===== src/rtl/drain_collector.sv =====
// Reassembles skewed per-column drain streams into rows and writes each row to C memory at dest + row.
// Latency: a row is written 1 cycle after the capture edge that completes it; done_o rides on the last row write.
// Backpressure: none; commits during a drain and surplus column elements are dropped and flagged on err_o.
package drain_pkg;
    localparam int SYS_ARRAY_SIZE = 4;
    localparam int DATA_WIDTH     = 8;
    localparam int ADDR_WIDTH     = 10;

    typedef struct packed {
        logic                  valid;
        logic [ADDR_WIDTH-1:0] dest;
    } ctrl_commit_t;

    typedef struct packed {
        logic                  enable;
        logic [DATA_WIDTH-1:0] data;
    } drain_data_t;

    typedef struct packed {
        logic [ADDR_WIDTH-1:0]                addr;
        logic                                 en;
        logic [SYS_ARRAY_SIZE*DATA_WIDTH-1:0] row;
    } data_wire_t;
endpackage

module drain_collector #(
    parameter int N          = drain_pkg::SYS_ARRAY_SIZE,
    parameter int DATA_WIDTH = drain_pkg::DATA_WIDTH,
    parameter int ADDR_WIDTH = drain_pkg::ADDR_WIDTH
) (
    input  logic                             clk_i,
    input  logic                             rst_i,
    input  drain_pkg::ctrl_commit_t          commit_i,
    input  drain_pkg::drain_data_t [N-1:0]   drain_i,
    output drain_pkg::data_wire_t            wr_o,
    output logic                             busy_o,
    output logic                             done_o,
    output logic                             err_o
);
    localparam int CW = $clog2(N + 1);
    localparam int RW = (N > 1) ? $clog2(N) : 1;

    typedef enum logic {S_IDLE, S_COLLECT} state_t;

    state_t                  state;
    logic [ADDR_WIDTH-1:0]   dest;
    logic [CW-1:0]           cnt     [N];
    logic [CW-1:0]           cnt_nxt [N];
    logic [DATA_WIDTH-1:0]   row_buf [N][N];
    logic [N-1:0]            written;

    logic [N-1:0]            cap;
    logic [N-1:0]            ovf;
    logic                    wr_hit;
    logic [RW-1:0]           wr_row;
    logic                    row_full;
    logic [N*DATA_WIDTH-1:0] row_dat;

    assign busy_o = (state == S_COLLECT);

    // Completion is judged on the post-capture counts so a row is written on the edge right after it fills.
    always_comb begin
        cap = '0;
        ovf = '0;
        for (int j = 0; j < N; j++) begin
            cnt_nxt[j] = cnt[j];
            if (state == S_COLLECT && drain_i[j].enable) begin
                if (cnt[j] != CW'(N)) begin
                    cap[j]     = 1'b1;
                    cnt_nxt[j] = cnt[j] + 1'b1;
                end else begin
                    ovf[j] = 1'b1;
                end
            end
        end

        wr_hit   = 1'b0;
        wr_row   = '0;
        row_full = 1'b0;
        for (int r = 0; r < N; r++) begin
            row_full = 1'b1;
            for (int j = 0; j < N; j++) begin
                if (cnt_nxt[j] <= CW'(r)) row_full = 1'b0;
            end
            if (!wr_hit && !written[r] && row_full) begin
                wr_hit = 1'b1;
                wr_row = RW'(r);
            end
        end

        // Columns finishing this row in the current cycle are not yet in row_buf.
        row_dat = '0;
        for (int j = 0; j < N; j++) begin
            row_dat[j*DATA_WIDTH +: DATA_WIDTH] =
                (cap[j] && cnt[j] == CW'(wr_row)) ? drain_i[j].data : row_buf[wr_row][j];
        end
    end

    always_ff @(posedge clk_i) begin
        if (rst_i) begin
            state   <= S_IDLE;
            dest    <= '0;
            written <= '0;
            wr_o    <= '0;
            done_o  <= 1'b0;
            err_o   <= 1'b0;
            for (int j = 0; j < N; j++) begin
                cnt[j] <= '0;
                for (int r = 0; r < N; r++) row_buf[r][j] <= '0;
            end
        end else begin
            wr_o.en <= 1'b0;
            done_o  <= 1'b0;
            case (state)
                S_IDLE: begin
                    if (commit_i.valid) begin
                        state   <= S_COLLECT;
                        dest    <= commit_i.dest;
                        written <= '0;
                        err_o   <= 1'b0;
                        for (int j = 0; j < N; j++) begin
                            cnt[j] <= '0;
                            for (int r = 0; r < N; r++) row_buf[r][j] <= '0;
                        end
                    end
                end
                S_COLLECT: begin
                    if (commit_i.valid || (|ovf)) err_o <= 1'b1;
                    for (int j = 0; j < N; j++) begin
                        if (cap[j]) row_buf[cnt[j][RW-1:0]][j] <= drain_i[j].data;
                        cnt[j] <= cnt_nxt[j];
                    end
                    if (wr_hit) begin
                        wr_o.en         <= 1'b1;
                        wr_o.addr       <= dest + ADDR_WIDTH'(wr_row);
                        wr_o.row        <= row_dat;
                        written[wr_row] <= 1'b1;
                        if (wr_row == RW'(N - 1)) done_o <= 1'b1;
                    end
                    if (done_o) state <= S_IDLE;
                end
                default: state <= S_IDLE;
            endcase
        end
    end
endmodule

===== config.mk =====
export PLATFORM = asap7
export DESIGN_NAME = drain_collector
export DESIGN_NICKNAME = d
export VERILOG_FILES = /design/src/rtl/drain_collector.sv
export SDC_FILE = /design/constraint.sdc
export NUM_CORES = 1
export LEC_CHECK = 0
export BUFFER_PORTS_ARGS = -buffer_cell BUFx2_ASAP7_75t_R
export CAP_MARGIN = 20
export CORE_ASPECT_RATIO = 1.4
export CORE_MARGIN = 0.5
export CORE_UTILIZATION = 60
export CORNER = BC
export DETAILED_ROUTE_END_ITERATION = 16
export MAX_ROUTING_LAYER = M5
export PLACE_DENSITY = 0.82
export SYNTH_ARGS = -nofsm -noshare
export SYNTH_HDL_FRONTEND = slang
export SYNTH_SLANG_ARGS = --single-unit

===== constraint.sdc =====
# times in ps, capacitances in fF
create_clock -name clk_i -period 620 [get_ports clk_i]
set_clock_uncertainty 20 [all_clocks]
set_input_delay 62 -clock clk_i [delete_from_list [all_inputs] [get_ports clk_i]]
set_output_delay 62 -clock clk_i [all_outputs]
set_load 0.5 [all_outputs]

===== asap7_excerpts/config.mk =====
# From asap7/config.mk (excerpt)
# The design's config.mk overrides what is set with ?=.
export DONT_USE_CELLS          = *x1p*_ASAP7* *xp*_ASAP7*
export DONT_USE_CELLS          += SDF* ICG*
export MIN_ROUTING_LAYER       ?= M2
export MIN_CLK_ROUTING_LAYER   ?= M4
export MAX_ROUTING_LAYER       ?= M7

===== asap7_excerpts/tech.lef =====
# From asap7/lef/asap7_tech_1x_201209.lef (excerpt)
LAYER M1
  TYPE ROUTING ;
  DIRECTION VERTICAL ;
  PITCH 0.036 ;
  WIDTH 0.018 ;
END M1
LAYER M2
  TYPE ROUTING ;
  DIRECTION HORIZONTAL ;
  WIDTH 0.018 ;
  PITCH 0.045 0.036 ;
END M2
LAYER M3
  TYPE ROUTING ;
  DIRECTION VERTICAL ;
  PITCH 0.036 ;
  WIDTH 0.018 ;
END M3
LAYER M4
  TYPE ROUTING ;
  DIRECTION HORIZONTAL ;
  PITCH 0.048 ;
  WIDTH 0.024 ;
END M4
LAYER M5
  TYPE ROUTING ;
  DIRECTION VERTICAL ;
  PITCH 0.048 ;
  WIDTH 0.024 ;
END M5
LAYER M6
  TYPE ROUTING ;
  DIRECTION HORIZONTAL ;
  PITCH 0.064 ;
  WIDTH 0.032 ;
END M6
LAYER M7
  TYPE ROUTING ;
  DIRECTION VERTICAL ;
  PITCH 0.064 ;
  WIDTH 0.032 ;
  TYPE ROUTING ;
  DIRECTION VERTICAL ;
END M7
# From asap7/lef/asap7sc7p5t_28_R_1x_220121a.lef (excerpt)
SITE asap7sc7p5t
  CLASS CORE ;
  SIZE 0.054 BY 0.270 ;
END asap7sc7p5t

===== asap7_excerpts/setRC.tcl =====
# From asap7/setRC.tcl (excerpt)
# Resistance in kohm and capacitance in fF, per um of wire. Final timing uses extracted values instead.
set_layer_rc -layer M2 -resistance 4.62311E-02 -capacitance 1.84542E-01
set_layer_rc -layer M3 -resistance 3.63251E-02 -capacitance 1.53955E-01
set_layer_rc -layer M4 -resistance 2.03083E-02 -capacitance 1.89434E-01
set_layer_rc -layer M5 -resistance 1.93005E-02 -capacitance 1.71593E-01
set_layer_rc -layer M6 -resistance 1.18619E-02 -capacitance 1.76146E-01
set_layer_rc -layer M7 -resistance 1.25311E-02 -capacitance 1.47030E-01
set_wire_rc -signal -resistance 3.23151E-02 -capacitance 1.73323E-01
set_wire_rc -clock -resistance 5.13971E-02 -capacitance 1.44549E-01

===== asap7_excerpts/cells.lib =====
/* Excerpt of the cell library that the flow read, with its values unchanged. It holds, for a
   selection of cell families, the type with the most instances after synthesis of the first run.
   Some cells of the worst setup path after synthesis of the first run are included. Delay tables
   are given for some arcs of that path, cut to the rows and columns near its slews and loads. Of an
   arc's conditions, only those that set its delay on the path are kept. All files have the units
   and conditions of the first. Other cells, attributes and tables are omitted. */
/* asap7/lib/NLDM/asap7sc7p5t_AO_RVT_FF_nldm_211120.lib.gz */
library (asap7sc7p5t_AO_RVT_FF_nldm_211120) {
  delay_model : table_lookup;
  capacitive_load_unit (1,ff);
  leakage_power_unit : "1pW";
  time_unit : "1ps";
  voltage_unit : "1V";
  nom_temperature : 0;
  nom_voltage : 0.77;
  operating_conditions (PVT_0P77V_0C) {
    process : 1;
    temperature : 0;
    voltage : 0.77;
  }
  cell (AO21x1_ASAP7_75t_R) {
    area : 0.08748;
    leakage_power () {
      value : 82.0151;
    }
    pin (Y) {
      direction : output;
      function : "(A1 * A2) + (B)";
    }
    pin (A1) {
      direction : input;
      capacitance : 0.620008;
    }
    pin (A2) {
      direction : input;
      capacitance : 0.634173;
    }
    pin (B) {
      direction : input;
      capacitance : 0.634463;
    }
  }
}
/* asap7/lib/NLDM/asap7sc7p5t_INVBUF_RVT_FF_nldm_220122.lib.gz */
library (asap7sc7p5t_INVBUF_RVT_FF_nldm_211120) {
  lu_table_template (delay_template_7x7_x1) {
    variable_1 : input_net_transition;
    variable_2 : total_output_net_capacitance;
  }
  cell (BUFx6f_ASAP7_75t_R) {
    area : 0.1458;
    pin (Y) {
      direction : output;
      function : "A";
      timing () {
        related_pin : "A";
        timing_sense : positive_unate;
        timing_type : combinational;
        cell_fall (delay_template_7x7_x1) {
          index_1 ("10, 20, 40");
          index_2 ("5.76, 11.52, 23.04");
          values ( \
            "14.9841, 17.745, 22.5971", \
            "18.0847, 20.795, 25.6444", \
            "22.59, 25.426, 30.38" \
          );
        }
      }
    }
    pin (A) {
      direction : input;
      capacitance : 1.33316;
    }
  }
  cell (INVx1_ASAP7_75t_R) {
    area : 0.04374;
    leakage_power () {
      value : 32.6162;
    }
    pin (Y) {
      direction : output;
      function : "!A";
    }
    pin (A) {
      direction : input;
      capacitance : 0.683716;
    }
  }
}
/* asap7/lib/NLDM/asap7sc7p5t_SIMPLE_RVT_FF_nldm_211120.lib.gz */
library (asap7sc7p5t_SIMPLE_RVT_FF_nldm_250407) {
  lu_table_template (delay_template_7x7) {
    variable_1 : input_net_transition;
    variable_2 : total_output_net_capacitance;
  }
  cell (AND3x1_ASAP7_75t_R) {
    area : 0.08748;
    cell_leakage_power : 64.4823;
    leakage_power () {
      value : 64.4823;
    }
    pin (Y) {
      direction : output;
      function : "(A * B * C)";
      timing () {
        related_pin : "B";
        timing_sense : positive_unate;
        timing_type : combinational;
        cell_fall (delay_template_7x7) {
          index_1 ("5, 10, 20");
          index_2 ("1.44, 2.88");
          values ( \
            "12.7687, 16.2732", \
            "14.4225, 17.9346", \
            "17.1399, 20.6945" \
          );
        }
      }
    }
    pin (A) {
      direction : input;
      capacitance : 0.653322;
    }
    pin (B) {
      direction : input;
      capacitance : 0.612447;
    }
    pin (C) {
      direction : input;
      capacitance : 0.645417;
    }
  }
  cell (FAx1_ASAP7_75t_R) {
    area : 0.20412;
    pin (CON) {
      direction : output;
      function : "(!A * !B) + (!A * !CI) + (!B * !CI)";
      timing () {
        related_pin : "B";
        timing_sense : negative_unate;
        timing_type : combinational;
        when : "(!A * CI)";
        cell_rise (delay_template_7x7) {
          index_1 ("5, 10, 20");
          index_2 ("0.72, 1.44, 2.88");
          values ( \
            "14.9759, 18.8182, 26.2972", \
            "16.3148, 20.2073, 27.7432", \
            "19.2649, 23.1567, 30.7468" \
          );
        }
      }
    }
    pin (SN) {
      direction : output;
      function : "(A * B * !CI) + (A * !B * CI) + (!A * B * CI) + (!A * !B * !CI)";
    }
    pin (A) {
      direction : input;
      capacitance : 2.04328;
    }
    pin (B) {
      direction : input;
      capacitance : 2.24198;
    }
    pin (CI) {
      direction : input;
      capacitance : 1.65129;
    }
  }
  cell (OR4x1_ASAP7_75t_R) {
    area : 0.10206;
    pin (Y) {
      direction : output;
      function : "(A) + (B) + (C) + (D)";
      timing () {
        related_pin : "D";
        timing_sense : positive_unate;
        timing_type : combinational;
        cell_fall (delay_template_7x7) {
          index_1 ("5, 10, 20, 40");
          index_2 ("1.44, 2.88, 5.76");
          values ( \
            "28.3551, 33.0621, 40.9857", \
            "29.148, 33.85, 41.7729", \
            "30.6621, 35.3639, 43.2724", \
            "33.0999, 37.8695, 45.8455" \
          );
        }
      }
    }
    pin (A) {
      direction : input;
      capacitance : 0.65693;
    }
    pin (B) {
      direction : input;
      capacitance : 0.613645;
    }
    pin (C) {
      direction : input;
      capacitance : 0.612334;
    }
    pin (D) {
      direction : input;
      capacitance : 0.630443;
    }
  }
  cell (XNOR2x2_ASAP7_75t_R) {
    area : 0.16038;
    pin (Y) {
      direction : output;
      function : "(A * B) + (!A * !B)";
      timing () {
        related_pin : "B";
        timing_sense : negative_unate;
        timing_type : combinational;
        when : "!A";
        cell_fall (delay_template_7x7) {
          index_1 ("20, 40");
          index_2 ("1.44, 2.88");
          values ( \
            "27.6704, 30.2613", \
            "30.3133, 32.8804" \
          );
        }
      }
    }
    pin (A) {
      direction : input;
      capacitance : 1.08224;
    }
    pin (B) {
      direction : input;
      capacitance : 1.01434;
    }
  }
}
/* asap7/lib/NLDM/asap7sc7p5t_SEQ_RVT_FF_nldm_220123.lib */
library (asap7sc7p5t_SEQ_RVT_FF_nldm_220123) {
  cell (DFFHQNx1_ASAP7_75t_R) {
    area : 0.2916;
    leakage_power () {
      value : 150.698;
    }
    pin (QN) {
      direction : output;
      function : "IQN";
    }
    pin (CLK) {
      direction : input;
      capacitance : 0.52201;
    }
    pin (D) {
      direction : input;
      capacitance : 0.62135;
    }
    ff (IQN,IQNN) {
      clocked_on : "CLK";
      next_state : "!D";
    }
  }
}

* Yosys cells after proc, flatten, opt, wreduce, memory -nomap -nowiden
Memory sizes are Yosys's and may differ from the RTL's. Index checks and enable logic that the tools add are counted.
Cells by class: add/subtract/negate cells 5, magnitude comparators 18, eq/ne operators 12, multiplexer cells 124, bitwise logic cells 27, reductions and logical operators 35
Operator list (count):
- 8-bit 2-to-1 mux | 20
- 32-bit 2-to-1 mux | 4
- 32-bit OR reduction | 4
- 1-bit 2-to-1 mux | 67
- 3-bit 2-to-1 mux | 16
- 33-bit 2-to-1 mux | 1
- 3-bit by 1-bit less-or-equal comparator with 1-bit output (second input constant) | 8
- 3-bit by 2-bit less-or-equal comparator with 1-bit output (second input constant) | 8
- 4-bit 2-to-1 mux | 6
- 1-bit OR | 24
- 1-bit logical AND | 16
- 3-bit by 1-bit adder with 3-bit output (second input constant) | 4
- 3-bit by 2-bit == test with 1-bit output | 4
- 2-bit 2-to-1 mux | 6
- 3-bit != test (second input constant) | 4
- 10-bit by 2-bit adder with 10-bit output | 1
- 4-bit case mux with 2 select lines | 1
- 2-bit AND reduction | 4
- 1-bit logical NOT | 7
- 2-bit by 1-bit != test with 1-bit output (second input constant) | 2
- 4-bit OR | 1
- 1-bit case mux with 2 select lines | 2
- 4-bit OR reduction | 1
- 2-bit by 3-bit < comparator with 1-bit output (second input constant) | 1
- other kinds (8) | 9
Word-level totals: bits in registers 60, memory bits (writable) 140, bits of input ports 49, output and inout port bits 46, logic and storage cells 231, memories 2
Memories:
- row_buf | words 4, width 32, read ports 1, clocked after Yosys merged registers in 0, write ports 4, line 49 | logic [DATA_WIDTH-1:0] row_buf [N][N];
- cnt | words 4, width 3, read ports 4, clocked after Yosys merged registers in 0, write ports 4, line 47 | logic [CW-1:0] cnt [N];

* Longest topological paths before layout
Gate-level depths: netlist of the first run. An unclocked memory read counts as a cell.
word-level depth 30, mapped depth 13, depth with buffers taken out 11

* Worst setup path after synthesis of the first run
No wires, ideal clock.
path type input to register, from in drain_i[35] (netlist name), to reg wr_o[35] (netlist name), data arrival time 330.9 ps, required time 584.8 ps, path slack 253.9 ps, stages on the path 13, cells stage by stage BUFx3 INVx2 OA211x2 OR5x1 OR4x1 AO21x2 BUFx6f BUFx2 AND3x1 FAx1 XNOR2x2 NAND2x1 OA211x2
Between the ends: word-level cells in the longest chain between the ends 19, elaborated cells between the ends (all ways) 29, those cells by class add/sub: 1; order compare: 4; mux: 12; reduce/logical: 12
Ends and longest elaborated chain:
- from (decl) | line 34 | input drain_pkg::drain_data_t [N-1:0] drain_i,
- 1-bit logical AND (*) | line 67 | if (state == S_COLLECT && drain_i[j].enable) begin
- 3-bit 2-to-1 mux (*) | line 67
- 3-bit by 1-bit less-or-equal comparator with 1-bit output | line 83 | if (cnt_nxt[j] <= CW'(r)) row_full = 1'b0;
- 1-bit 2-to-1 mux | line 83
- 1-bit logical AND | line 85 | if (!wr_hit && !written[r] && row_full) begin
- 1-bit 2-to-1 mux | line 85
- 1-bit logical NOT | line 85
- 1-bit logical AND (2 in a row) | line 85
- 1-bit 2-to-1 mux | line 85
- 1-bit logical NOT | line 85
- 1-bit logical AND (2 in a row) | line 85
- 1-bit 2-to-1 mux | line 85
- 1-bit logical NOT | line 85
- 1-bit logical AND (2 in a row) | line 85
- 2-bit 2-to-1 mux or 1-bit 2-to-1 mux (tied branches) | line 85
- 10-bit by 2-bit adder with 10-bit output or 2-bit AND reduction (tied branches)
- to (decl) | line 35 | output drain_pkg::data_wire_t wr_o,
Every way passes the cells marked *; elsewhere a longest branch is shown, timed or not. A chain may end at the register's enable or synchronous reset.

* Worst setup path after layout of the first run
from reg state, in the netlist busy_o, to reg wr_o[22] (netlist name)
Between the ends: word-level cells in the longest chain between the ends 24, elaborated cells between the ends (all ways) 63, those cells by class order compare: 16; eq/ne: 1; mux: 29; reduce/logical: 16; memory: 1
Ends and longest elaborated chain:
- from (decl) | line 45 | state_t state;
- from (signal assigned) | line 101 | state <= S_IDLE;
- from (signal assigned) | line 117 | state <= S_COLLECT;
- from (signal assigned) | line 140 | if (done_o) state <= S_IDLE;
- branches (longest 24 deep; another with 3-bit by 1-bit less-or-equal comparator with 1-bit output)
Parallel ways; which one is timed is not known.

* The excerpt's cells in the synthesized netlist of the first run
Instances and area:
- AO21x1 | count 212, area 18.546 um2
- INVx1 | count 201, area 8.792 um2
- DFFHQNx1 | count 200, area 58.320 um2
- AND3x1 | count 153, area 13.384 um2
- OR4x1 | count 25, area 2.552 um2
- XNOR2x2 | count 9, area 1.443 um2
- BUFx6f | count 2, area 0.292 um2
- FAx1 | count 1, area 0.204 um2
- other types (36) | count 411, area 44.046 um2
- total | count 1214, area 147.579 um2

* Worst setup path after synthesis of the first run, arc by arc
No wires, ideal clock.
Start of the path: path type input to register, arrival at the input port 62.0 ps
Arcs:
- BUFx3 | arc A to Y, edge in and out rise to rise, input slew 0.0 ps, load capacitance 7.88 fF, arc delay 16.6 ps
- INVx2 | arc A to Y, edge in and out rise to fall, input slew 18.8 ps, load capacitance 4.12 fF, arc delay 11.4 ps
- OA211x2 | arc A2 to Y, edge in and out fall to fall, input slew 14.2 ps, load capacitance 0.52 fF, arc delay 23.1 ps
- OR5x1 | arc C to Y, edge in and out fall to fall, input slew 8.9 ps, load capacitance 0.63 fF, arc delay 30.1 ps
- OR4x1 | arc D to Y, edge in and out fall to fall, input slew 10.8 ps, load capacitance 1.87 fF, arc delay 30.7 ps
- AO21x2 | arc A1 to Y, edge in and out fall to fall, input slew 15.8 ps, load capacitance 4.75 fF, arc delay 25.9 ps
- BUFx6f | arc A to Y, edge in and out fall to fall, input slew 16.1 ps, load capacitance 8.00 fF, arc delay 17.9 ps
- BUFx2 | arc A to Y, edge in and out fall to fall, input slew 10.4 ps, load capacitance 6.01 fF, arc delay 21.5 ps
- AND3x1 | arc B to Y, edge in and out fall to fall, input slew 17.9 ps, load capacitance 2.24 fF, arc delay 18.5 ps
- FAx1 | arc B to CON, edge in and out fall to rise, input slew 13.4 ps, load capacitance 1.01 fF, arc delay 18.9 ps
- XNOR2x2 | arc B to Y, edge in and out rise to fall, input slew 28.7 ps, load capacitance 1.08 fF, arc delay 28.2 ps
- NAND2x1 | arc B to Y, edge in and out fall to rise, input slew 8.1 ps, load capacitance 0.44 fF, arc delay 6.4 ps
- OA211x2 | arc B to Y, edge in and out rise to rise, input slew 12.1 ps, load capacitance 0.62 fF, arc delay 19.8 ps
End of the path: data arrival time 330.9 ps, required time 584.8 ps, path slack 253.9 ps

==> results of run 1 <==
==> cells by family after synthesis <==
kind of cell / Yosys count
xor gates and xnor gates: 13
adders and majority gates: 1
AOI/OAI and AO/OA: 371
DFF: 200
and+or+nand+nor: 338
buffers and inverters: 291
==> Yosys cell counts (all sizes together) <==
library cell | count | share of area
AND4 | 12 | 0.0083
NAND2 | 23 | 0.014
NOR3 | 2 | 0.0022
AO221 | 17 | 0.017
OA211 | 49 | 0.039
AND5 | 4 | 0.0043
DFFHQN | 200 | 0.40
NAND3 | 4 | 0.0043
NOR2 | 20 | 0.012
XNOR2 | 10 | 0.011
FA | 1 | 0.0014
AO222 | 19 | 0.023
OR2 | 4 | 0.0024
OAI21 | 7 | 0.0055
AO211 | 1 | 0.0016
INV | 209 | 0.063
XOR2 | 3 | 0.0034
OR4 | 25 | 0.017
AO22 | 10 | 0.0089
AOI21 | 37 | 0.029
AO21 | 214 | 0.13
AOI211 | 2 | 0.0024
OA31 | 4 | 0.0059
OR5 | 5 | 0.0040
OR3 | 65 | 0.039
OA21 | 7 | 0.0048
AND2 | 21 | 0.012
AO31 | 3 | 0.0047
AO32 | 1 | 0.00079
BUF | 82 | 0.046
AND3 | 153 | 0.091
==> tightest hold or removal path: cells and delay by family <==
family	cells	cell delay [ps]
AO/OA/AOI/OAI	1	15
buffers and inverters	2	22
==> stage by stage <==
step | worst slack [ps] | util | instance area (um2) | std cells | hold WS (ps)
final | 118.1 | 0.6650 | 160.9 | 1447 | 2.487
after global routing | 114.0 | 0.6650 | 160.9 | 1447 | 0.1728
after CTS | 141.8 | 0.6638 | 160.6 | 1443 | 0.9567
after detailed placement | 140.8 | 0.6302 | 152.4 | 1370 | 21.73
after global placement | 145.8 | 0.6302 | 152.4 | 1370 | 21.13
after floorplan | 253.9 | - | 147.6 | 1214 | 19.82
==> path summary, 6_finish.rpt <==
check,from,end,depth (start not counted)
max reg2reg,busy_o,wr_o[22],12
min reg2reg,done_o,busy_o,1
max,busy_o,wr_o[22],12
min,commit_i[5],dest[5],3
==> area by class of cell <==
| cell class | count | area, um2 | area share |
|---|---|---|---|
| Clock buffer | 27 | 4.709 | 0.02927 |
| Clock inverter | 4 | 0.3645 | 0.002266 |
| Tap cell | 136 | 3.966 | 0.02465 |
| Sequential cell | 200 | 58.32 | 0.3625 |
| Multi-Input combinational cell | 723 | 73.26 | 0.4554 |
| Inverter | 209 | 9.287 | 0.05773 |
| Timing Repair Buffer | 148 | 10.96 | 0.06815 |
==> layer usage <==
metal / routed length (um) / part of all wire / global-route usage
M5: 75 / 0.023 / 0.03304
M6: 0 / 0 / -
M4: 323 / 0.099 / 0.02350
M2: 1139 / 0.35 / 0.3155
M7: 0 / 0 / -
M3: 1709 / 0.53 / 0.2999
==> repair_timing <==
item	in CTS	in global routing
setup endpoints to repair	0	0
hold endpoints to repair	157	4
hold buffers	42	4
setup buffers	0	0
==> power by group through the flow <==
stage | sequential (mW) | combinational [mW] | clock, mW
after floorplan | 0.519 | 0.0633 | 0
after global placement | 0.522 | 0.0756 | 0
after detailed placement | 0.522 | 0.0761 | 0
after CTS | 0.506 | 0.0820 | 0.386
after global routing | 0.506 | 0.0865 | 0.399
final | 0.506 | 0.0834 | 0.386
==> placed cells by master, fill, tap and decap left out, types with 10 or more instances in the layout <==
master and n:
DFFHQNx1_ASAP7_75t_R 200, AO221x1_ASAP7_75t_R 17, INVx1_ASAP7_75t_R 201, AND2x2_ASAP7_75t_R 21, AND3x1_ASAP7_75t_R 153, OR3x1_ASAP7_75t_R 63
OA211x2_ASAP7_75t_R 49, AOI21x1_ASAP7_75t_R 37, AO22x1_ASAP7_75t_R 10, NAND2x1_ASAP7_75t_R 21, OR4x1_ASAP7_75t_R 25, AND4x1_ASAP7_75t_R 12
AO21x1_ASAP7_75t_R 212, NOR2x1_ASAP7_75t_R 18, BUFx2_ASAP7_75t_R 144, AO222x2_ASAP7_75t_R 19, BUFx10_ASAP7_75t_R 16
==> flip-flops by register name (all words and copies together), names as in the netlist <==
signal   count
busy_o       1
cnt         12
dest        10
done_o       1
err_o        1
row_buf    128
wr_o        43
written      4
==> results.env, run 1 <==
ITERATION_0_DRC_COUNT_OF_THE_DETAILED_ROUTER=326
FINALWORSTPATHREQUIREDPERIOD_PS=501.9
DIE_W_UM=14.25
HOLD_CLASS='primary input to flip-flop'
ROOT_BUFFER='BUFx4_ASAP7_75t_R'
CP.BUFFERS_INVERTERS=3
NUMCLOCKSINKS=200
SYNTH_ADDER_AREA_SHARE=0.001383
ANTENNA_LEFT=0
REQUIRED_PS=655
CRIT_PATH_TOP_DELAY_CELL='OR3x2_ASAP7_75t_R'
CAP_VIOLATIONS=0
RSZ0062_AT_GRT='no'
SYNTH_SEQ_AREA_SHARE=0.3952
NUM_VIAS=11460
DRT_PASS1_ITERATIONS=4
TIMING_MAX_TRANSITION_VIOLATIONS_FINAL=0
START_UTIL=0.6101
SWITCHING_SHARE=0.2408
DESIGN.CORE.AREA_UM2=241.9
CRIT_PATH_END_KIND='flip-flop'
NUM_ROWS=68
YOSYS.AREA_SHARE.SIMPLE=0.2113
DRIVE_GT1_FRAC=0.2403
CRITPATHKIND='flip-flop to flip-flop'
PATH_DELAY_FAMILY='simple AND/OR/NAND/NOR gates'
NFILLCELLS=1316
PD_CELLS_nW_PER_UM2=6062
POSTROUTEWIRELENGTH_UM=3247
GRT_PASS1_VIAS=10320
DRC_ERRORS=0
NUMCTSBUFFERS=17
DIE-HEIGHT_UM=19.56
POWER.NET_SWITCHING_mW=0.2349
GRT_UTIL_ALL_LAYERS=0.1806
DRT-WIRELENGTH-PER-CELL_UM=2.244
SYNTH_COMPOUND_AREA_FRAC=0.2690
POST_SYNTHESIS_CELLS=1214
YS_FF_LATCH=200
N_DIODES=0
RESIZE_COUNT_POST_CTS=0
STATUS='finished clean'
YOSYS_WARNINGS=1
WORST_SKEW_LATE_LATENCY_PS=64
FINALWEIGHTEDCONGESTION=0.5906
PATH_MAX_FANOUT=35
LAYOUT_WORST_PATH_CYCLE_SHARE=0.8094
SETUP_TOTAL_NEGATIVE_SLACK_PS=0
R2R_SETUP_SLACK_PS=118
TOTAL_POWER_mW=0.9752
SYNTH_XOR_XNOR_AREA_SHARE=0.01433
SYNTH_COMB_AREA_LEADER='compound AO/OA/AOI/OAI gates'
COMB_POWER_SHARE=0.085
CRITICAL_PATH.CELL_CHAIN='BUFx3, INVx2, AO211x2, AND4x1, AND4x1, NOR2x1, OR3x2, INVx3, OA211x2, OAI21x1, NOR2x1, AO221x1'
RELSLEWSLACK=0.5180
POST_SYNTHESIS_CELL_AREA_UM2=147.6
OVERFLOW=0
AVGVIACOUNTPERCELL=7.923
FP.DIEAREA_UM2=278.8
DP_HPWL_UM=2072
POWER_LEAKAGE_nW=110.0
SYNTH_CELL_TYPE_COUNT=44
FINALHOLDVIOLATIONS=0
CRITPATHARRIVALTIME_PS=536
SYNTHTOLAYOUTAREAGROWTH_PCT=9.010
TIMING.FMAX_MHz=1993
CLOCK_POWER_SHARE=0.396
TIMING.CRITICAL_PATH.SLOWEST_CELL_DELAY_PS=65
FINALSETUPVIOLCOUNT=0
START_KIND='flip-flop'
FINAL_NETS=1349
IO_PINS=95
POSTSYNTHNETCOUNT=1264
WORSTMARGINPINSLEW_PS=154.2
SYNTHESIZED_AREA_DIVIDED_BY_SYNTHESIZED_CELL_COUNT_UM2=0.1216
GRT_FIRST_PASS_WIRELENGTH_UM=5080
PORT_BUFFERS=94
PEAKVDDDROP_V=0.002342
CTS_MAX_LEVEL=4
SEQPWRFRAC=0.519
GRT_START_MAX_NET_PINS=68
CLOCK_PATH_BUFFERS=2
CTS_TREE='done'
PATH_CLK_SLEW_PS=14
CELLINTERNALPOWER_mW=0.7402
No activity file was read; power rests on OpenSTA's default activity.
==> inputs of run 2 (changes only) <==
==> constraint.sdc (replaced) <==
# times in ps, capacitances in fF
create_clock -name clk_i -period 475 [get_ports clk_i]
set_clock_uncertainty 20 [all_clocks]
set_input_delay 47.5 -clock clk_i [delete_from_list [all_inputs] [get_ports clk_i]]
set_output_delay 47.5 -clock clk_i [all_outputs]
set_load 0.5 [all_outputs]
==> results.env, run 2 (synthesis results as in run 1) <==
STATUS='finished clean'
NUM_VIAS=11480
PATH_CLK_SLEW_PS=16
REQUIRED_PS=510
DRT-WIRELENGTH-PER-CELL_UM=2.179
REGISTER_AREA_UM2=58.32
LARGEST_REGISTERS_RANKED_BY_FLIP_FLOP_COUNT='row_buf: 128 flops, wr_o: 43 flops, cnt: 12 flops'
POSTROUTEWIRELENGTH_UM=3277
HOLD_CLASS='primary input to flip-flop'
REGTOREGSTARTPOINT='busy_o'
FINAL_COMMON_CELL='AO21x1_ASAP7_75t_R'
LAYOUT_WORST_PATH_CYCLE_SHARE=0.8855
GRT_PASS1_VIAS=10420
DP_HPWL_UM=2097
TIMING.FMAX_MHz=2378
TIMING_MAX_TRANSITION_VIOLATIONS_FINAL=0
PORT_BUFFERS=94
MAX_FLOP_REGISTER='row_buf'
RESIZE_COUNT_POST_CTS=0
RSZ0062_AT_GRT='no'
NUMCTSBUFFERS=17
FINALWORSTPATHREQUIREDPERIOD_PS=420.6
START_UTIL=0.6101
AVGVIACOUNTPERCELL=7.630
FINAL_CORE_UTIL=0.6878
HOLD_START='drain_i[12]'
NUMCLOCKSINKS=200
NUM_ROWS=68
WORSTMARGINPINSLEW_PS=170.7
NUMBER_OF_BUFFERS_INSERTED_FOR_HOLD_REPAIR_AFTER_CLOCK_TREE_SYNTHESIS=99
FINAL_CELL_MIX='212 x AO21x1_ASAP7_75t_R, 201 x INVx1_ASAP7_75t_R, 200 x DFFHQNx1_ASAP7_75t_R'
CRIT_PATH_END_KIND='flip-flop'
PD_CELLS_nW_PER_UM2=8154
CRITPATHKIND='flip-flop to flip-flop'
DRC_ERRORS=0
GRT_START_MAX_NET_PINS=69
FP.DIEAREA_UM2=278.8
DRIVE_GT1_FRAC=0.2719
ROOT_BUFFER='BUFx4_ASAP7_75t_R'
DESIGN.CORE.AREA_UM2=241.9
WORST_SKEW_LATE_LATENCY_PS=64
PATH_MAX_FANOUT=68
R2R_SETUP_SLACK_PS=54
ROUTED_LENGTH_ON_M2_UM=1131
GRT_FIRST_PASS_WIRELENGTH_UM=5127
NFILLCELLS=1223
FINAL_NETS=1405
RELSLEWSLACK=0.4665
CTS_MAX_LEVEL=4
IO_PINS=95
FINAL.SETUP.WORST_SLACK_PS=54.41
FLIP_FLOP_COUNT_OF_THE_LARGEST_REGISTER_AFTER_LAYOUT=128
CRITPATHARRIVALTIME_PS=455
SETUP_TOTAL_NEGATIVE_SLACK_PS=0
DRT_PASS1_ITERATIONS=4
HOLD_WS_PS=4.662
WHS_ENDPOINT='row_buf[1][19]'
ANTENNA_LEFT=0
DR_WL_M4_UM=338
CLOCK_PATH_BUFFERS=2
ITERATION_0_DRC_COUNT_OF_THE_DETAILED_ROUTER=284
WORSTREGTOREGCELLS=11
FINALSETUPVIOLCOUNT=0
POWER_LEAKAGE_nW=114.4
START_KIND='flip-flop'
N_DIODES=0
DIE-HEIGHT_UM=19.56
CAP_VIOLATIONS=0
FINALWEIGHTEDCONGESTION=0.6065
CTS_TREE='done'
OVERFLOW=0
PEAKVDDDROP_V=0.002977
NUMBER_OF_BUFFERS_ADDED_FOR_SETUP_AFTER_CTS=0
MULTI_INPUT_AREA_UM2=73.26
M3_LENGTH_UM=1725
HOLD_DEPTH=4
WORST_R2R_ENDPOINT='wr_o[10]'
SYNTHTOLAYOUTAREAGROWTH_PCT=12.74
FINALHOLDVIOLATIONS=0
DIE_W_UM=14.25
DP_SLACK_PS=63.02
GRT_UTIL_ALL_LAYERS=0.1835
-- run 2: metal layers --
metal,vias up,global-route usage,share of wire
M1,4497,-,-
M2,6034,0.3155,0.35
M3,842,0.3060,0.53
M4,102,0.02853,0.10
M5,0,0.03275,0.025
M6,0,-,0
M7,-,-,0
-- run 2: worst max path at each step --
stage,start,endpoint,slack [ps],cells after the start
floorplan,drain_i[35],wr_o[35],123,13
global placement,busy_o,wr_o[1],66,10
detailed placement,busy_o,wr_o[0],63,10
CTS,busy_o,wr_o[3],66,10
global route,busy_o,wr_o[3],44,10
finish,busy_o,wr_o[10],54,11
-- run 2: final cells by class --
cell class	instances	area share
Clock buffer	27	0.03391
Clock inverter	5	0.003856
Inverter	209	0.05582
Multi-Input combinational cell	723	0.4403
Sequential cell	200	0.3505
Tap cell	136	0.02383
Timing Repair Buffer	204	0.09175
-- run 2: where the power goes --
part / internal (mW) / switching, mW / total [mW]
logic: 0.0525 / 0.0671 / 0.120
clock network: 0.337 / 0.239 / 0.577
registers: 0.649 / 0.0114 / 0.660
-- run 2: worst max-delay path, cell delays in order, from the launching register on --
cell,delay (ps)
DFFHQNx1_ASAP7_75t_R,42
BUFx3_ASAP7_75t_R,35
NOR2x1_ASAP7_75t_R,33
AND4x1_ASAP7_75t_R,24
OR4x1_ASAP7_75t_R,31
OR3x2_ASAP7_75t_R,28
BUFx6f_ASAP7_75t_R,29
NAND2x2_ASAP7_75t_R,56
BUFx6f_ASAP7_75t_R,33
OA211x2_ASAP7_75t_R,26
AO21x1_ASAP7_75t_R,11
AO221x1_ASAP7_75t_R,18
-- run 2: metrics by stage --
step | cell area (um2) | cells | total power [mW]
after CTS | 166.4 | 1504 | 1.357
after global placement | 152.9 | 1373 | 0.7807
after global routing | 166.4 | 1504 | 1.378
after detailed placement | 152.9 | 1373 | 0.7813
after floorplan | 147.6 | 1214 | 0.7605
final | 166.4 | 1504 | 1.357
==> inputs of run 3 (changes only) <==
--- a/config.mk
+++ b/config.mk
@@ -8,7 +8,6 @@
 export BUFFER_PORTS_ARGS = -buffer_cell BUFx2_ASAP7_75t_R
 export CAP_MARGIN = 20
 export CORE_ASPECT_RATIO = 1.4
-export CORE_MARGIN = 0.5
 export CORE_UTILIZATION = 60
 export CORNER = BC
 export DETAILED_ROUTE_END_ITERATION = 16
==> results.env, run 3 (synthesis results as in run 1) <==
SETUP_TOTAL_NEGATIVE_SLACK_PS=0
CTS_MAX_LEVEL=4
REQUIRED_PS=516
SYNTHTOLAYOUTAREAGROWTH_PCT=11.90
FINAL_CELL_MIX='212 x AO21x1_ASAP7_75t_R, 201 x INVx1_ASAP7_75t_R, 200 x DFFHQNx1_ASAP7_75t_R'
FINALHOLDVIOLATIONS=0
CP.BUFFERS_INVERTERS=2
FINALWEIGHTEDCONGESTION=0.6005
OVERFLOW=0
LARGEST_REGISTERS_RANKED_BY_FLIP_FLOP_COUNT='row_buf: 128 flops, wr_o: 43 flops, cnt: 12 flops'
DRC_ERRORS=0
ITERATION_0_DRC_COUNT_OF_THE_DETAILED_ROUTER=377
START_UTIL=0.6101
WORSTREGTOREGCELLS=10
CRITICAL_PATH.CELL_CHAIN='BUFx3, NOR2x1, AND4x1, OR4x1, OR3x2, BUFx3, AND2x2, OAI21x1, NOR2x1, AO222x2'
TOTAL_POWER_mW=1.290
NUMCTSBUFFERS=17
FLIP_FLOP_COUNT_OF_THE_LARGEST_REGISTER_AFTER_LAYOUT=128
CRIT_PATH_TOP_DELAY_CELL='BUFx3_ASAP7_75t_R'
NUMBER_OF_BUFFERS_ADDED_FOR_SETUP_AFTER_CTS=0
PORT_BUFFERS=94
FINAL_NETS=1403
DIE-HEIGHT_UM=20.56
MAX_FLOP_REGISTER='row_buf'
WORST_SKEW_LATE_LATENCY_PS=66
FP.DIEAREA_UM2=313.6
DP_HPWL_UM=2121
PATH_DELAY_FAMILY='simple AND/OR/NAND/NOR gates'
NUM_ROWS=68
DESIGN.CORE.AREA_UM2=241.9
NUMCLOCKSINKS=200
STATUS='finished clean'
RELSLEWSLACK=0.5528
AVGVIACOUNTPERCELL=7.870
CRITPATHKIND='flip-flop to flip-flop'
FINAL_COMMON_CELL='AO21x1_ASAP7_75t_R'
CTS_TREE='done'
R2R_SETUP_SLACK_PS=41
DRIVE_GT1_FRAC=0.2709
POSTROUTEWIRELENGTH_UM=3374
NUM_VIAS=11820
FINALSETUPVIOLCOUNT=0
DR_WL_M4_UM=352
GRT_UTIL_ALL_LAYERS=0.1693
WORSTMARGINPINSLEW_PS=143.1
RESIZE_COUNT_POST_CTS=0
DRT_PASS1_ITERATIONS=4
GRT_FIRST_PASS_WIRELENGTH_UM=5327
FINALWORSTPATHREQUIREDPERIOD_PS=434.3
NUMBER_OF_BUFFERS_INSERTED_FOR_HOLD_REPAIR_AFTER_CLOCK_TREE_SYNTHESIS=98
GRT_PASS1_VIAS=10740
NFILLCELLS=1287
REGISTER_AREA_UM2=58.32
ROOT_BUFFER='BUFx4_ASAP7_75t_R'
FINAL_CORE_UTIL=0.6827
TIMING_MAX_TRANSITION_VIOLATIONS_FINAL=0
MULTI_INPUT_AREA_UM2=73.26
N_DIODES=0
HOLD_DEPTH=4
GRT_START_MAX_NET_PINS=67
PATH_MAX_FANOUT=60
DIE_W_UM=15.25
CRIT_PATH_END_KIND='flip-flop'
CLOCK_PATH_BUFFERS=2
CAP_VIOLATIONS=0
FINAL.SETUP.WORST_SLACK_PS=40.72
HOLD_CLASS='primary input to flip-flop'
START_KIND='flip-flop'
M3_LENGTH_UM=1812
DP_SLACK_PS=52.20
ROUTED_LENGTH_ON_M2_UM=1128
PEAKVDDDROP_V=0.003027
LAYOUT_WORST_PATH_CYCLE_SHARE=0.9143
DRT-WIRELENGTH-PER-CELL_UM=2.246
PD_CELLS_nW_PER_UM2=7811
TIMING.CRITICAL_PATH.SLOWEST_CELL_DELAY_PS=48
IO_PINS=95
RSZ0062_AT_GRT='no'
PATH_CLK_SLEW_PS=15
TIMING.FMAX_MHz=2303
CRITICAL_PATH_CELL_COUNT=10
POWER_LEAKAGE_nW=113.3
ANTENNA_LEFT=0
CRITPATHARRIVALTIME_PS=476
==> run 3: cell count changes in the layout (fill, tap and decap cells not counted), sizes merged <==
cell / delta
BUF: -5
INV: +4
CKINVDC: -1
==> run 3: metrics by stage <==
step	cells	cell area, um2	hold slack, ps
2_1_floorplan	1214	147.6	19.82
3_3_place_gp	1372	152.8	22.20
3_5_place_dp	1372	152.8	23.15
4_1_cts	1502	165.1	1.636
5_1_grt	1502	165.1	2.538
6_report	1502	165.1	4.852
==> run 3: final cells by class <==
type,count,area share
Clock buffer,24,0.02719
Clock inverter,8,0.004326
Inverter,209,0.05624
Multi-Input combinational cell,723,0.4436
Sequential cell,200,0.3531
Tap cell,136,0.02401
Timing Repair Buffer,202,0.09146
==> run 3: routing by layer <==
metal  GRT usage  up-vias  part of all wire
M1             -     4493                 -
M2        0.2865     6342              0.33
M3        0.2847      889              0.54
M4       0.02572       96              0.10
M5       0.03001        0             0.024
M6             -        0                 0
M7             -        -                 0
==> run 3: power by group <==
part | switching [mW] | internal (mW)
clock network | 0.241 | 0.270
logic | 0.0668 | 0.0522
registers | 0.0112 | 0.649
==> run 3: worst paths after layout <==
| path | startpoint | endpoint |
|---|---|---|
| max | busy_o | wr_o[8] |
| max reg2reg | busy_o | wr_o[8] |
| min reg2reg | done_o | busy_o |
| min | drain_i[11] | row_buf[0][18] |
==> run 3: worst reg2reg max path, stage delays in order, from the launching register on <==
cell,delay (ps)
DFFHQNx1_ASAP7_75t_R,43
BUFx3_ASAP7_75t_R,35
NOR2x1_ASAP7_75t_R,41
AND4x1_ASAP7_75t_R,25
OR4x1_ASAP7_75t_R,32
OR3x2_ASAP7_75t_R,39
BUFx3_ASAP7_75t_R,50
AND2x2_ASAP7_75t_R,62
OAI21x1_ASAP7_75t_R,14
NOR2x1_ASAP7_75t_R,29
AO222x2_ASAP7_75t_R,41
